Note: the PDK is modified. The flow below ran on ASAP7 with modified .lib files, in which the cells' delays, pin capacitances and power were randomly rescaled. The results are therefore not those of the original ASAP7. The other PDK files (.lef, .gds, wire RC) are unchanged.

--- src/rtl/ysyx_22040237_mdu_pkg.sv ---
// Shared encodings for the iterative RV64M multiply/divide unit.
package ysyx_22040237_mdu_pkg;

    localparam int unsigned MDU_WOP_N = 32;

    typedef enum logic [2:0] {
        OP_MUL    = 3'd0,
        OP_MULH   = 3'd1,
        OP_MULHSU = 3'd2,
        OP_MULHU  = 3'd3,
        OP_DIV    = 3'd4,
        OP_DIVU   = 3'd5,
        OP_REM    = 3'd6,
        OP_REMU   = 3'd7
    } mdu_op_e;

    typedef enum logic [2:0] {
        S_IDLE,
        S_MUL,
        S_DIV,
        S_FIX,
        S_DONE
    } mdu_state_e;

endpackage

--- src/rtl/ysyx_22040237_mdu_div_step.sv ---
// One restoring-divide iteration: shift in the next dividend bit and
// subtract the divisor when it fits.
module ysyx_22040237_mdu_div_step #(
    parameter int unsigned XLEN = 64
) (
    input  logic [XLEN-1:0] rem_i,
    input  logic [XLEN-1:0] quo_i,
    input  logic [XLEN-1:0] dvs_i,
    output logic [XLEN-1:0] rem_o,
    output logic [XLEN-1:0] quo_o
);
    logic [XLEN:0] shifted;
    logic [XLEN:0] diff;

    always_comb begin
        shifted = {rem_i, quo_i[XLEN-1]};
        diff    = shifted - {1'b0, dvs_i};
        if (diff[XLEN]) begin
            rem_o = shifted[XLEN-1:0];
            quo_o = {quo_i[XLEN-2:0], 1'b0};
        end else begin
            rem_o = diff[XLEN-1:0];
            quo_o = {quo_i[XLEN-2:0], 1'b1};
        end
    end

endmodule

--- src/rtl/ysyx_22040237_mdu.sv ---
// Multi-cycle RV64M multiply/divide unit: radix-2 shift-add multiply and
// restoring divide on sign magnitudes, with valid/ready on both sides.
module ysyx_22040237_mdu
    import ysyx_22040237_mdu_pkg::*;
#(
    parameter int unsigned XLEN = 64
) (
    input  logic            clk,
    input  logic            rst,
    input  logic            in_valid_i,
    output logic            in_ready_o,
    input  logic [2:0]      op_i,
    input  logic            wop_i,
    input  logic [XLEN-1:0] rs1_i,
    input  logic [XLEN-1:0] rs2_i,
    input  logic [4:0]      rd_idx_i,
    input  logic            flush_i,
    output logic            out_valid_o,
    input  logic            out_ready_i,
    output logic [XLEN-1:0] res_o,
    output logic [4:0]      rd_idx_o,
    output logic            busy_o
);
    localparam int unsigned CW = $clog2(XLEN + 1);

    mdu_state_e        state_q, state_d;
    logic [CW-1:0]     cnt_q, cnt_d;
    mdu_op_e           op_q, op_d;
    logic              wop_q, wop_d;
    logic [4:0]        rd_q, rd_d;
    logic [2*XLEN-1:0] acc_q, acc_d;
    logic [XLEN-1:0]   dvs_q, dvs_d;
    logic              qneg_q, qneg_d;
    logic              rneg_q, rneg_d;
    logic [XLEN-1:0]   res_q, res_d;

    logic              div_op, mulw, sgn1, sgn2, neg1, neg2, div_zero, div_ovf;
    logic [XLEN-1:0]   a_ext, b_ext, a_mag, b_mag, most_neg;
    logic [XLEN:0]     mul_sum;
    logic [2*XLEN-1:0] prod;
    logic [XLEN-1:0]   quo_fix, rem_fix, fix_sel, fix_res;
    logic [XLEN-1:0]   step_rem, step_quo;

    ysyx_22040237_mdu_div_step #(.XLEN(XLEN)) u_div_step (
        .rem_i (acc_q[2*XLEN-1:XLEN]),
        .quo_i (acc_q[XLEN-1:0]),
        .dvs_i (dvs_q),
        .rem_o (step_rem),
        .quo_o (step_quo)
    );

    // Operand preparation for the offered operation.
    always_comb begin
        div_op = op_i[2];
        mulw   = wop_i && !div_op;
        if (!wop_i) begin
            a_ext = rs1_i;
            b_ext = rs2_i;
        end else if (div_op && !op_i[0]) begin
            a_ext = XLEN'($signed(rs1_i[31:0]));
            b_ext = XLEN'($signed(rs2_i[31:0]));
        end else begin
            a_ext = XLEN'(rs1_i[31:0]);
            b_ext = XLEN'(rs2_i[31:0]);
        end
        sgn1     = div_op ? !op_i[0] : (!mulw && !(op_i[1] && op_i[0]));
        sgn2     = div_op ? !op_i[0] : (!mulw && !op_i[1]);
        neg1     = sgn1 && a_ext[XLEN-1];
        neg2     = sgn2 && b_ext[XLEN-1];
        a_mag    = neg1 ? -a_ext : a_ext;
        b_mag    = neg2 ? -b_ext : b_ext;
        most_neg = wop_i ? XLEN'($signed(32'h8000_0000)) : (XLEN'(1) << (XLEN - 1));
        div_zero = (b_ext == '0);
        div_ovf  = sgn1 && (a_ext == most_neg) && (b_ext == '1);
    end

    // Sign correction and result selection used by FIX.
    always_comb begin
        prod    = qneg_q ? -acc_q : acc_q;
        quo_fix = qneg_q ? -acc_q[XLEN-1:0] : acc_q[XLEN-1:0];
        rem_fix = rneg_q ? -acc_q[2*XLEN-1:XLEN] : acc_q[2*XLEN-1:XLEN];
        if (op_q[2]) begin
            fix_sel = op_q[1] ? rem_fix : quo_fix;
        end else if (wop_q) begin
            // after 32 shifts the low product word sits above the unshifted multiplier bits
            fix_sel = XLEN'(acc_q[XLEN-MDU_WOP_N +: MDU_WOP_N]);
        end else if (op_q == OP_MUL) begin
            fix_sel = prod[XLEN-1:0];
        end else begin
            fix_sel = prod[2*XLEN-1:XLEN];
        end
        fix_res = wop_q ? XLEN'($signed(fix_sel[31:0])) : fix_sel;
    end

    always_comb begin
        state_d = state_q;
        cnt_d   = cnt_q;
        op_d    = op_q;
        wop_d   = wop_q;
        rd_d    = rd_q;
        acc_d   = acc_q;
        dvs_d   = dvs_q;
        qneg_d  = qneg_q;
        rneg_d  = rneg_q;
        res_d   = res_q;
        mul_sum = {1'b0, acc_q[2*XLEN-1:XLEN]} + (acc_q[0] ? {1'b0, dvs_q} : '0);
        if (flush_i) begin
            state_d = S_IDLE;
        end else begin
            unique case (state_q)
                S_IDLE: begin
                    if (in_valid_i && in_ready_o) begin
                        op_d   = mulw ? OP_MUL : mdu_op_e'(op_i);
                        wop_d  = wop_i;
                        rd_d   = rd_idx_i;
                        qneg_d = neg1 ^ neg2;
                        rneg_d = neg1;
                        dvs_d  = div_op ? b_mag : a_mag;
                        cnt_d  = wop_i ? CW'(MDU_WOP_N) : CW'(XLEN);
                        if (div_op && (div_zero || div_ovf)) begin
                            // preload quotient/remainder so FIX only selects and W-extends them
                            qneg_d  = 1'b0;
                            rneg_d  = 1'b0;
                            cnt_d   = '0;
                            acc_d   = div_zero ? {a_ext, {XLEN{1'b1}}} : {{XLEN{1'b0}}, a_ext};
                            state_d = S_FIX;
                        end else if (div_op) begin
                            acc_d   = {{XLEN{1'b0}},
                                       wop_i ? (a_mag << (XLEN - MDU_WOP_N)) : a_mag};
                            state_d = S_DIV;
                        end else begin
                            acc_d   = {{XLEN{1'b0}}, b_mag};
                            state_d = S_MUL;
                        end
                    end
                end
                S_MUL: begin
                    acc_d = {mul_sum, acc_q[XLEN-1:1]};
                    cnt_d = cnt_q - CW'(1);
                    if (cnt_q == CW'(1)) state_d = S_FIX;
                end
                S_DIV: begin
                    acc_d = {step_rem, step_quo};
                    cnt_d = cnt_q - CW'(1);
                    if (cnt_q == CW'(1)) state_d = S_FIX;
                end
                S_FIX: begin
                    res_d   = fix_res;
                    state_d = S_DONE;
                end
                S_DONE: begin
                    if (out_ready_i) state_d = S_IDLE;
                end
                default: state_d = S_IDLE;
            endcase
        end
    end

    always_ff @(posedge clk) begin
        if (rst) begin
            state_q <= S_IDLE;
            cnt_q   <= '0;
            op_q    <= OP_MUL;
            wop_q   <= 1'b0;
            rd_q    <= '0;
            acc_q   <= '0;
            dvs_q   <= '0;
            qneg_q  <= 1'b0;
            rneg_q  <= 1'b0;
            res_q   <= '0;
        end else begin
            state_q <= state_d;
            cnt_q   <= cnt_d;
            op_q    <= op_d;
            wop_q   <= wop_d;
            rd_q    <= rd_d;
            acc_q   <= acc_d;
            dvs_q   <= dvs_d;
            qneg_q  <= qneg_d;
            rneg_q  <= rneg_d;
            res_q   <= res_d;
        end
    end

    assign in_ready_o  = (state_q == S_IDLE) && !rst;
    assign out_valid_o = (state_q == S_DONE);
    assign busy_o      = (state_q != S_IDLE);
    assign res_o       = res_q;
    assign rd_idx_o    = rd_q;

endmodule
--- config.mk ---
export PLATFORM = asap7
export DESIGN_NAME = ysyx_22040237_mdu
export DESIGN_NICKNAME = d
export VERILOG_FILES = /design/src/rtl/ysyx_22040237_mdu_pkg.sv /design/src/rtl/ysyx_22040237_mdu_div_step.sv /design/src/rtl/ysyx_22040237_mdu.sv
export SDC_FILE = /design/constraint.sdc
export NUM_CORES = 2
export LEC_CHECK = 0
export BC_NLDM_LIB_FILES = /design/modified/asap7sc7p5t_AO_RVT_FF_nldm_211120.lib /design/modified/asap7sc7p5t_INVBUF_RVT_FF_nldm_220122.lib /design/modified/asap7sc7p5t_OA_RVT_FF_nldm_211120.lib /design/modified/asap7sc7p5t_SIMPLE_RVT_FF_nldm_211120.lib /design/modified/asap7sc7p5t_SEQ_RVT_FF_nldm_220123.lib
export BUFFER_PORTS_ARGS = -buffer_cell BUFx4_ASAP7_75t_R
export CAP_MARGIN = 20
export CORE_AREA = 0.5 0.5 31.8 32
export CORNER = BC
export CTS_BUF_LIST = BUFx8_ASAP7_75t_R BUFx16f_ASAP7_75t_R
export DETAILED_ROUTE_END_ITERATION = 7
export DIE_AREA = 0 0 32.3 32.5
export PLACE_DENSITY = 0.84
export SYNTH_ARGS = -nofsm -noshare
export SYNTH_HDL_FRONTEND = slang
export SYNTH_SLANG_ARGS = --single-unit
--- constraint.sdc ---
# times in ps, capacitances in fF
create_clock -name clk -period 1612 [get_ports clk]
set_input_delay 161.2 -clock clk [delete_from_list [all_inputs] [get_ports clk]]
set_output_delay 161.2 -clock clk [all_outputs]
set_load 3 [all_outputs]
--- asap7_excerpts/config.mk ---
# From asap7/config.mk (excerpt)
# A value set with ?= is a default, which the design's own settings replace.
export DONT_USE_CELLS          = *x1p*_ASAP7* *xp*_ASAP7*
export DONT_USE_CELLS          += SDF* ICG*
export MIN_ROUTING_LAYER       ?= M2
export MIN_CLK_ROUTING_LAYER   ?= M4
export MAX_ROUTING_LAYER       ?= M7
--- asap7_excerpts/tech.lef ---
# From asap7/lef/asap7_tech_1x_201209.lef (excerpt)
LAYER M2
  TYPE ROUTING ;
  DIRECTION HORIZONTAL ;
  WIDTH 0.018 ;
  PITCH 0.045 0.036 ;
END M2
LAYER M3
  TYPE ROUTING ;
  DIRECTION VERTICAL ;
  PITCH 0.036 ;
  WIDTH 0.018 ;
END M3
LAYER M4
  TYPE ROUTING ;
  DIRECTION HORIZONTAL ;
  PITCH 0.048 ;
  WIDTH 0.024 ;
END M4
LAYER M5
  TYPE ROUTING ;
  DIRECTION VERTICAL ;
  PITCH 0.048 ;
  WIDTH 0.024 ;
END M5
LAYER M6
  TYPE ROUTING ;
  DIRECTION HORIZONTAL ;
  PITCH 0.064 ;
  WIDTH 0.032 ;
END M6
LAYER M7
  TYPE ROUTING ;
  DIRECTION VERTICAL ;
  PITCH 0.064 ;
  WIDTH 0.032 ;
  TYPE ROUTING ;
  DIRECTION VERTICAL ;
END M7
# From asap7/lef/asap7sc7p5t_28_R_1x_220121a.lef (excerpt)
SITE asap7sc7p5t
  CLASS CORE ;
  SIZE 0.054 BY 0.270 ;
END asap7sc7p5t
--- asap7_excerpts/setRC.tcl ---
# From asap7/setRC.tcl (excerpt)
# Resistance in kohm and capacitance in fF, per um of wire. Final timing uses extracted values instead.
set_layer_rc -layer M2 -resistance 4.62311E-02 -capacitance 1.84542E-01
set_layer_rc -layer M3 -resistance 3.63251E-02 -capacitance 1.53955E-01
set_layer_rc -layer M4 -resistance 2.03083E-02 -capacitance 1.89434E-01
set_layer_rc -layer M5 -resistance 1.93005E-02 -capacitance 1.71593E-01
set_layer_rc -layer M6 -resistance 1.18619E-02 -capacitance 1.76146E-01
set_layer_rc -layer M7 -resistance 1.25311E-02 -capacitance 1.47030E-01
set_wire_rc -signal -resistance 3.23151E-02 -capacitance 1.73323E-01
set_wire_rc -clock -resistance 5.13971E-02 -capacitance 1.44549E-01
--- asap7_excerpts/modified/cells.lib ---
/* modified .lib (not the original values) */
/* Excerpt of the modified library that the flow read. Cells: for some kinds of gate, the type with
   the most total area after synthesis. Some cells of the worst setup path after layout are
   included. Some of that path's arcs have their delay table, with only the index points near the
   path's slews and loads. Of an arc's conditions, only those that set its delay on the path are
   kept. Further tables are examples, with their first few index points only. Units and nominal
   conditions, the same in each file, are given once. Other cells, attributes and tables are
   omitted. */
/* /design/modified/asap7sc7p5t_AO_RVT_FF_nldm_211120.lib (modified) */
library (asap7sc7p5t_AO_RVT_FF_nldm_211120) {
  delay_model : table_lookup;
  capacitive_load_unit (1,ff);
  leakage_power_unit : "1pW";
  time_unit : "1ps";
  voltage_unit : "1V";
  nom_voltage : 0.77;
  lu_table_template (delay_template_7x7_x1) {
    variable_1 : input_net_transition;
    variable_2 : total_output_net_capacitance;
  }
  power_lut_template (power_template_7x7_x1) {
    variable_1 : input_transition_time;
    variable_2 : total_output_net_capacitance;
  }
  cell (AO21x1_ASAP7_75t_R) {
    area : 0.08748;
    leakage_power () {
      value : 91.8569;
    }
    pin (Y) {
      direction : output;
      function : "(A1 * A2) + (B)";
      internal_power () {
        related_pin : "B";
        when : "(!A1 * !A2)";
        rise_power (power_template_7x7_x1) {
          index_1 ("5, 10");
          index_2 ("0.72, 1.44, 2.88");
          values ( \
            "0.127054, 0.133031, 0.138215", \
            "0.120954, 0.125872, 0.131237" \
          );
        }
      }
    }
    pin (A1) {
      direction : input;
      capacitance : 0.706809;
    }
    pin (A2) {
      direction : input;
      capacitance : 0.722957;
    }
    pin (B) {
      direction : input;
      capacitance : 0.723288;
    }
  }
  cell (AOI211x1_ASAP7_75t_R) {
    area : 0.17496;
    pin (Y) {
      direction : output;
      function : "(!A1 * !B * !C) + (!A2 * !B * !C)";
      timing () {
        related_pin : "B";
        timing_sense : negative_unate;
        timing_type : combinational;
        when : "(!A1 * A2 * !C)";
        cell_rise (delay_template_7x7_x1) {
          index_1 ("10, 20");
          index_2 ("0.72, 1.44, 2.88");
          values ( \
            "13.6308, 17.2864, 24.4669", \
            "16.0657, 20.1743, 27.5118" \
          );
        }
      }
    }
    pin (A1) {
      direction : input;
      capacitance : 1.04398;
    }
    pin (A2) {
      direction : input;
      capacitance : 1.13658;
    }
    pin (B) {
      direction : input;
      capacitance : 1.11158;
    }
    pin (C) {
      direction : input;
      capacitance : 1.20804;
    }
  }
}
/* /design/modified/asap7sc7p5t_INVBUF_RVT_FF_nldm_220122.lib (modified) */
library (asap7sc7p5t_INVBUF_RVT_FF_nldm_211120) {
  lu_table_template (delay_template_7x7_x1) {
    variable_1 : input_net_transition;
    variable_2 : total_output_net_capacitance;
  }
  cell (BUFx2_ASAP7_75t_R) {
    area : 0.0729;
    leakage_power () {
      value : 90.4577;
    }
    pin (Y) {
      direction : output;
      function : "A";
    }
    pin (A) {
      direction : input;
      capacitance : 0.490486;
    }
  }
  cell (BUFx3_ASAP7_75t_R) {
    area : 0.08748;
    pin (Y) {
      direction : output;
      function : "A";
      timing () {
        related_pin : "A";
        timing_sense : positive_unate;
        timing_type : combinational;
        cell_fall (delay_template_7x7_x1) {
          index_1 ("80, 160, 320");
          index_2 ("23.04, 46.08");
          values ( \
            "85.5638, 118.208", \
            "103.187, 135.607", \
            "129.248, 161.721" \
          );
        }
      }
    }
    pin (A) {
      direction : input;
      capacitance : 0.589486;
    }
  }
  cell (INVx1_ASAP7_75t_R) {
    area : 0.04374;
    leakage_power () {
      value : 40.7702;
    }
    pin (Y) {
      direction : output;
      function : "!A";
    }
    pin (A) {
      direction : input;
      capacitance : 0.560647;
    }
  }
  cell (INVx3_ASAP7_75t_R) {
    area : 0.0729;
    pin (Y) {
      direction : output;
      function : "!A";
      timing () {
        related_pin : "A";
        timing_sense : negative_unate;
        timing_type : combinational;
        cell_fall (delay_template_7x7_x1) {
          index_1 ("80, 160");
          index_2 ("23.04, 46.08");
          values ( \
            "81.3221, 121.882", \
            "106.174, 159.612" \
          );
        }
      }
    }
    pin (A) {
      direction : input;
      capacitance : 1.60675;
    }
  }
}
/* /design/modified/asap7sc7p5t_OA_RVT_FF_nldm_211120.lib (modified) */
library (asap7sc7p5t_OA_RVT_FF_nldm_211120) {
  lu_table_template (delay_template_7x7_x1) {
    variable_1 : input_net_transition;
    variable_2 : total_output_net_capacitance;
  }
  cell (OA211x2_ASAP7_75t_R) {
    area : 0.11664;
    leakage_power () {
      value : 232.924;
    }
    pin (Y) {
      direction : output;
      function : "(A1 * B * C) + (A2 * B * C)";
      timing () {
        related_pin : "A2";
        timing_sense : positive_unate;
        timing_type : combinational;
        cell_fall (delay_template_7x7_x1) {
          index_1 ("10, 20");
          index_2 ("1.44, 2.88");
          values ( \
            "27.7979, 31.0854", \
            "31.4077, 34.6957" \
          );
        }
      }
    }
    pin (A1) {
      direction : input;
      capacitance : 0.411286;
    }
    pin (A2) {
      direction : input;
      capacitance : 0.433518;
    }
    pin (B) {
      direction : input;
      capacitance : 0.332133;
    }
    pin (C) {
      direction : input;
      capacitance : 0.339918;
    }
  }
}
/* /design/modified/asap7sc7p5t_SIMPLE_RVT_FF_nldm_211120.lib (modified) */
library (asap7sc7p5t_SIMPLE_RVT_FF_nldm_250407) {
  lu_table_template (delay_template_7x7) {
    variable_1 : input_net_transition;
    variable_2 : total_output_net_capacitance;
  }
  power_lut_template (power_template_7x7) {
    variable_1 : input_transition_time;
    variable_2 : total_output_net_capacitance;
  }
  cell (AND2x2_ASAP7_75t_R) {
    area : 0.08748;
    cell_leakage_power : 154.448;
    leakage_power () {
      value : 154.448;
    }
    pin (Y) {
      direction : output;
      function : "(A * B)";
    }
    pin (A) {
      direction : input;
      capacitance : 0.469387;
    }
    pin (B) {
      direction : input;
      capacitance : 0.478919;
    }
  }
  cell (AND3x1_ASAP7_75t_R) {
    area : 0.08748;
    pin (Y) {
      direction : output;
      function : "(A * B * C)";
      timing () {
        related_pin : "B";
        timing_sense : positive_unate;
        timing_type : combinational;
        cell_fall (delay_template_7x7) {
          index_1 ("5, 10");
          index_2 ("1.44, 2.88, 5.76");
          values ( \
            "13.2794, 16.9241, 23.9319", \
            "14.9994, 18.652, 25.6695" \
          );
        }
      }
    }
    pin (A) {
      direction : input;
      capacitance : 0.542257;
    }
    pin (B) {
      direction : input;
      capacitance : 0.508331;
    }
    pin (C) {
      direction : input;
      capacitance : 0.535696;
    }
  }
  cell (MAJx2_ASAP7_75t_R) {
    area : 0.13122;
    cell_leakage_power : 199.898;
    leakage_power () {
      value : 199.898;
    }
    pin (Y) {
      direction : output;
      function : "(A * B) + (A * C) + (B * C)";
      timing () {
        related_pin : "A";
        timing_sense : positive_unate;
        timing_type : combinational;
        cell_rise (delay_template_7x7) {
          index_1 ("5, 10");
          index_2 ("1.44, 2.88");
          values ( \
            "24.9512, 28.8115", \
            "27.1198, 30.9741" \
          );
        }
      }
    }
    pin (A) {
      direction : input;
      capacitance : 0.627085;
    }
    pin (B) {
      direction : input;
      capacitance : 1.18816;
    }
    pin (C) {
      direction : input;
      capacitance : 1.02321;
    }
  }
  cell (NAND2x1_ASAP7_75t_R) {
    area : 0.08748;
    cell_leakage_power : 119.027;
    leakage_power () {
      value : 119.027;
    }
    pin (Y) {
      direction : output;
      function : "(!A) + (!B)";
      timing () {
        related_pin : "A";
        timing_sense : negative_unate;
        timing_type : combinational;
        cell_rise (delay_template_7x7) {
          index_1 ("80, 160");
          index_2 ("1.44, 2.88, 5.76");
          values ( \
            "49.8677, 62.9388, 83.9935", \
            "69.7273, 86.9357, 114.494" \
          );
        }
      }
    }
    pin (A) {
      direction : input;
      capacitance : 1.24083;
    }
    pin (B) {
      direction : input;
      capacitance : 1.24263;
    }
  }
  cell (NOR2x1_ASAP7_75t_R) {
    area : 0.08748;
    cell_leakage_power : 77.9839;
    leakage_power () {
      value : 77.9839;
    }
    pin (Y) {
      direction : output;
      function : "(!A * !B)";
      timing () {
        related_pin : "B";
        timing_sense : negative_unate;
        timing_type : combinational;
        cell_fall (delay_template_7x7) {
          index_1 ("40, 80, 160, 320");
          index_2 ("0.72, 1.44");
          values ( \
            "22.0101, 28.7435", \
            "28.0501, 36.909", \
            "36.1356, 47.815", \
            "46.6068, 62.194" \
          );
        }
      }
    }
    pin (A) {
      direction : input;
      capacitance : 1.22017;
    }
    pin (B) {
      direction : input;
      capacitance : 1.23669;
    }
  }
  cell (OR3x1_ASAP7_75t_R) {
    area : 0.08748;
    cell_leakage_power : 134.692;
    leakage_power () {
      value : 134.692;
    }
    pin (Y) {
      direction : output;
      function : "(A) + (B) + (C)";
      timing () {
        related_pin : "C";
        timing_sense : positive_unate;
        timing_type : combinational;
        cell_fall (delay_template_7x7) {
          index_1 ("5, 10, 20, 40");
          index_2 ("11.52, 23.04, 46.08");
          values ( \
            "53.3422, 83.275, 142.852", \
            "54.3408, 84.2742, 143.882", \
            "56.2587, 86.1687, 145.787", \
            "59.5236, 89.4565, 149.069" \
          );
        }
      }
    }
    pin (A) {
      direction : input;
      capacitance : 0.575252;
    }
    pin (B) {
      direction : input;
      capacitance : 0.539605;
    }
    pin (C) {
      direction : input;
      capacitance : 0.568716;
    }
  }
  cell (XNOR2x2_ASAP7_75t_R) {
    area : 0.16038;
    cell_leakage_power : 172.889;
    leakage_power () {
      value : 172.889;
    }
    pin (Y) {
      direction : output;
      function : "(A * B) + (!A * !B)";
      timing () {
        related_pin : "A";
        timing_sense : non_unate;
        timing_type : combinational;
        cell_rise (delay_template_7x7) {
          index_1 ("5, 10");
          index_2 ("1.44, 2.88");
          values ( \
            "25.0897, 27.8333", \
            "26.4877, 29.2378" \
          );
        }
      }
      internal_power () {
        related_pin : "B";
        rise_power (power_template_7x7) {
          index_1 ("5, 10");
          index_2 ("1.44, 2.88, 5.76");
          values ( \
            "1.19157, 1.21038, 1.22634", \
            "1.18019, 1.19787, 1.2148" \
          );
        }
      }
    }
    pin (A) {
      direction : input;
      capacitance : 0.984838;
    }
    pin (B) {
      direction : input;
      capacitance : 0.923049;
    }
  }
}
/* /design/modified/asap7sc7p5t_SEQ_RVT_FF_nldm_220123.lib (modified) */
library (asap7sc7p5t_SEQ_RVT_FF_nldm_220123) {
  lu_table_template (delay_template_7x7) {
    variable_1 : input_net_transition;
    variable_2 : total_output_net_capacitance;
  }
  power_lut_template (passive_power_template_7x1) {
    variable_1 : input_transition_time;
  }
  cell (DFFHQNx1_ASAP7_75t_R) {
    area : 0.2916;
    leakage_power () {
      value : 229.061;
    }
    pin (QN) {
      direction : output;
      function : "IQN";
      timing () {
        related_pin : "CLK";
        timing_sense : non_unate;
        timing_type : rising_edge;
        cell_rise (delay_template_7x7) {
          index_1 ("5, 10");
          index_2 ("0.72, 1.44, 2.88");
          values ( \
            "60.0837, 66.0134, 75.7086", \
            "62.8835, 68.7424, 78.4485" \
          );
        }
      }
    }
    pin (CLK) {
      direction : input;
      capacitance : 0.53245;
      internal_power () {
        when : "(!D * !QN)";
        fall_power (passive_power_template_7x1) {
          index_1 ("5, 10, 20");
          values ( \
            "0.875926, 0.868855, 0.862562" \
          );
        }
      }
    }
    pin (D) {
      direction : input;
      capacitance : 0.633777;
    }
    ff (IQN,IQNN) {
      clocked_on : "CLK";
      next_state : "!D";
    }
  }
}
The following results are with the modified .lib, not the original.
Use of the excerpt's cells after synthesis

Cells by type:

| cell                          | count | area (µm²) |
|---|---|---|
| XNOR2x2                       | 504   | 80.832 |
| DFFHQNx1                      | 277   | 80.773 |
| AO21x1                        | 605   | 52.925 |
| BUFx2                         | 559   | 40.751 |
| OA211x2                       | 324   | 37.791 |
| AND2x2                        | 374   | 32.718 |
| NAND2x1                       | 307   | 26.856 |
| AND3x1                        | 231   | 20.208 |
| NOR2x1                        | 211   | 18.458 |
| OR3x1                         | 207   | 18.108 |
| AOI211x1                      | 94    | 16.446 |
| INVx1                         | 283   | 12.378 |
| MAJx2                         | 64    | 8.398 |
| BUFx3                         | 30    | 2.624 |
| types not in the excerpt (38) | 1,409 | 171.869 |
| all cells                     | 5,479 | 621.137 |

Slew, load and delay along the final worst setup path

Loads are pin plus wire capacitance. Wire resistance can move a delay away from a plain table lookup.

Path kind: in2reg
Input arrival: 161.2 ps

Arcs:

| cell     | arc     | edge in and out | wire delay to the input (ps) | input transition (ps) | load (fF) | arc delay (ps) |
|---|---|---|---|---|---|---|
| BUFx4    | A to Y  | rise to rise    | 0.0                          | 0.1                   | 28.06     | 60.0 |
| INVx3    | A to Y  | rise to fall    | 7.4                          | 94.3                  | 42.10     | 111.8 |
| BUFx3    | A to Y  | fall to fall    | 19.2                         | 199.0                 | 43.96     | 135.8 |
| NAND2x1  | A to Y  | fall to rise    | 4.7                          | 152.0                 | 2.90      | 84.6 |
| NOR2x1   | B to Y  | rise to fall    | 0.2                          | 92.8                  | 0.85      | 31.0 |
| AND5x1   | E to Y  | fall to fall    | 0.1                          | 38.9                  | 0.59      | 28.6 |
| OR2x2    | B to Y  | fall to fall    | 0.0                          | 6.7                   | 0.71      | 17.3 |
| AND3x1   | B to Y  | fall to fall    | 0.1                          | 7.8                   | 2.09      | 15.8 |
| OR3x1    | C to Y  | fall to fall    | 0.1                          | 13.9                  | 25.63     | 87.8 |
| NOR2x2   | B to Y  | fall to rise    | 5.6                          | 158.9                 | 26.62     | 155.4 |
| NAND2x1  | B to Y  | rise to fall    | 13.9                         | 236.2                 | 0.45      | 16.3 |
| OA211x2  | C to Y  | fall to fall    | 0.0                          | 54.8                  | 0.55      | 49.2 |
| OA211x2  | A2 to Y | fall to fall    | 0.0                          | 16.8                  | 1.16      | 29.6 |
| AOI211x1 | B to Y  | fall to rise    | 0.1                          | 18.5                  | 0.73      | 15.8 |

Arrival: 1,051.7 ps
Required time: 1,724.6 ps
Slack: 672.9 ps

The following results are with the modified .lib, not the original.
==> metrics.md <==
| Metric | Value |
|---|---|
| Status | finished clean |
| Largest stage delay, worst path | approximately 160 ps |
| Worst Tran Pin Value | slightly above 300 ps |
| Die area | about 0.0010 mm² |
| Max Cap Violations | 0 |
| Syn_area_per_cell | approximately 0.11 µm² |
| Primary FF master, synth | DFFHQNx1 |
| Worst setup startpoint | wop_i |
| DR iter-0 viols | ~1,900 |
| Setup Buffers After CTS | 0 |
| Die Span Y | about 33 µm |
| Slowest cell on the critical path | NOR2x2 |
| DP HPWL | 16,200 µm |
| Final Max Slew Viols | 0 |
| Count of non-filler cells in the finished layout | 5,484 |
| ANT cells | 0 |
| Routed vias | 56,000 |
| Total GRT Usage | 0.228 |
| Area of placed instances | 613 µm² |
| Total negative slack | 0 ps |
| Vias in the first global route | about 47,000 |
| Final worst path period share | 0.583 |
| First-pass GRT wire length | between 20,000 and 30,000 µm |
| Highest net fanout along the worst path | 46 |
| Final hold vios | 0 |
| Area growth syn-to-layout | 0.0681% |
| FF-to-FF Start | acc_q[0] |
| Max Used Layer | M7 |
| Syn Nets | 5,622 |
| Share of layout cells above drive strength 1 | 0.434 |
| Core area | 978 µm² |
| Leakage | slightly below 700 nW |
| Total iterations of the first detailed-routing run | 5 |
| Worst-skew pair later-pin latency | between 100 and 150 ps |
| H-tree levels | 1 |
| Slew margin rel. | 0.0451 |
| Routed Antenna Nets | 0 |
| WS Path Type | input port to flop |
| DRT Wirelength | 21,100 µm |
| Post-CTS Resized | 0 |
| Async set or reset register ratio after synthesis | 0 |
| WL per Instance | 3.84 µm |
| Critical Path End Type | flop |
| Nets@finish | about 5,300 |
| Clock root cell | BUFx8 |
| Remaining DRCs | 0 |
| Worst min-delay path class | input port to flop |
| Chip Width | about 32 µm |
| Count of buffers from port buffering | 213 |
| Pre-CTS WS | 602 ps |
| Grt ovf | 0 |
| CTS Sinks | between 200 and 300 |
| Pwr/cell area | 2440 mW/mm² |
| CP top delay family | simple AND/OR/NAND/NOR gates |
| Routability cong. | between 0.7 and 0.8 |
| Max frequency | between 1000 and 1500 MHz |
| CTS buffer count | 21 |
| Routed wl M3 | around 9400 µm |
| Clock tree from TritonCTS | done |
| Clk buf depth | 3 |
| Setup slack, reg-to-reg | between 700 and 800 ps |
| Vias/cell | just over 10 |
| Placed Cells | between 5,000 and 6,000 |
| WHS Path Cells | 2 |
| CP cell instances | BUFx4 -> INVx3 -> BUFx3 -> NAND2x1 -> NOR2x1 -> AND5x1 -> OR2x2 -> AND3x1 -> OR3x1 -> NOR2x2 -> NAND2x1 -> OA211x2 -> OA211x2 -> AOI211x1 |
| Core Rows | between 100 and 150 |
| WL M2 | roughly 5600 µm |
| Synth cell types | between 50 and 60 |
| Hold WS | 36.5 ps |
| Largest net degree at the start of global routing | between 80 and 90 |
| CTS hold repair buffers | 0 |
| M4 wire length | approximately 4200 µm |
| WP depth | 14 |
| I/O pin count | roughly 210 |
| Endpoints failing setup | 0 |
| Commonest cells after routing, fill and taps aside | 604 x AO21x1, 504 x XNOR2x2, 374 x AND2x2, 324 x OA211x2, 306 x NAND2x1 |
| Register area share after synthesis | 0.130 |
| Worst R2R Path Depth | 14 |
| CP bufs+invs | 3 |
| Most common cell after layout, fill and taps aside | AO21x1 |
| Critical Path End | acc_q[1] |
| Clock slew at reported path FFs | between 20 and 25 ps |
| Clock Skew | between 15 and 20 ps |
| Setup crit start kind | input port |
| Initial core utilization | 0.635 |
| Synth Cell Area | 621 µm² |
| Finished layout cell area | approximately 620 µm² |
| Synthesized netlist cell count | between 5,000 and 6,000 |
| Final setup margin | a little under 700 ps |
| Yosys warns | 1 |
| Worst Path Required | between 1500 and 2000 ps |
| Synth Register Bits | between 200 and 300 |
| RSZ-0062 raised after global routing | no |
| Fin crit period | 939 ps |
| Arrival time at the worst endpoint | around 1100 ps |
| VDD IR max | approximately 1400 µV |
| Crit Reg-Reg Endpoint | acc_q[103] |
-- cell type report --
type                       count  area [µm²]
multi-input combinational   4317         483
fill                        5173         356
sequential                   277        80.9
timing repair buffer         276        27.9
inverter                     285        12.7
tap                          291        8.49
clock buffer                  21        6.30
clock inverter                17        2.22
-- metal layers --
metal | track usage | up-vias
M4 | 0.115 | 1125
M7 | 0.00576 | -
M5 | 0.101 | 95
M2 | 0.468 | 29000
M1 | - | 19000
M6 | 0.00361 | 16
M3 | 0.433 | 6822
-- where the power goes --
part / internal [mW] / leakage, nW / switching, mW
clock network: 0.131 / 8.45 / 0.119
logic: 0.489 / 596 / 0.380
registers: 0.339 / 69.5 / 0.0586
total: 0.960 / 674 / 0.557
-- registers in the layout, indices dropped and copies added, names as in the netlist --
name,flops
rd_idx_o,5
op_q,3
qneg_q,1
cnt_q,7
state_q,3
acc_q,128
rneg_q,1
res_o,64
wop_q,1
dvs_q,64
-- metrics by stage --
| step | total power [mW] | utilization |
|---|---|---|
| after global routing | 1.53 | 0.636 |
| after global placement | 1.25 | 0.627 |
| after detailed placement | 1.25 | 0.627 |
| after floorplan | 1.14 | - |
| after CTS | 1.49 | 0.636 |
| final | 1.52 | 0.636 |
-- synth_stat cells, drive strengths merged, types with 64 or more instances --
cell    number  area share
AO221      113       0.027
AOI211      94       0.026
AND3       231       0.033
NOR2       212       0.030
AOI21       99       0.019
OA211      324       0.061
INV        285       0.020
XOR2       105       0.027
DFFHQN     277        0.13
XNOR2      504        0.13
OR3        208       0.029
AO21       605       0.085
OR2        156       0.022
MAJ         64       0.014
OAI21       94       0.018
OR4         78       0.013
BUF        600       0.072
OA21       290       0.048
AND2       374       0.053
NAND2      307       0.043
AND4       148       0.024
-- kinds of logic after synthesis --
group                      after synthesis  synth area share
and+or+nand+nor                       1809             0.266
AOI/OAI and AO/OA                     1834             0.340
adders and majority gates               65            0.0138
DFF                                    277             0.130
xor gates and xnor gates               609             0.157
buffers and inverters                  885            0.0925
-- how the worst min path moves through the flow --
stage              start    endpoint  slack (ps)
2_1_floorplan  res_o[14]   res_o[14]          63
3_3_place_gp   res_o[15]   res_o[15]          65
3_5_place_dp   res_o[16]   res_o[16]          65
4_1_cts          flush_i  state_q[2]          32
5_1_grt          flush_i  state_q[2]          34
6_report         flush_i  state_q[2]          37
No activity file was read; power rests on OpenSTA's default activity.
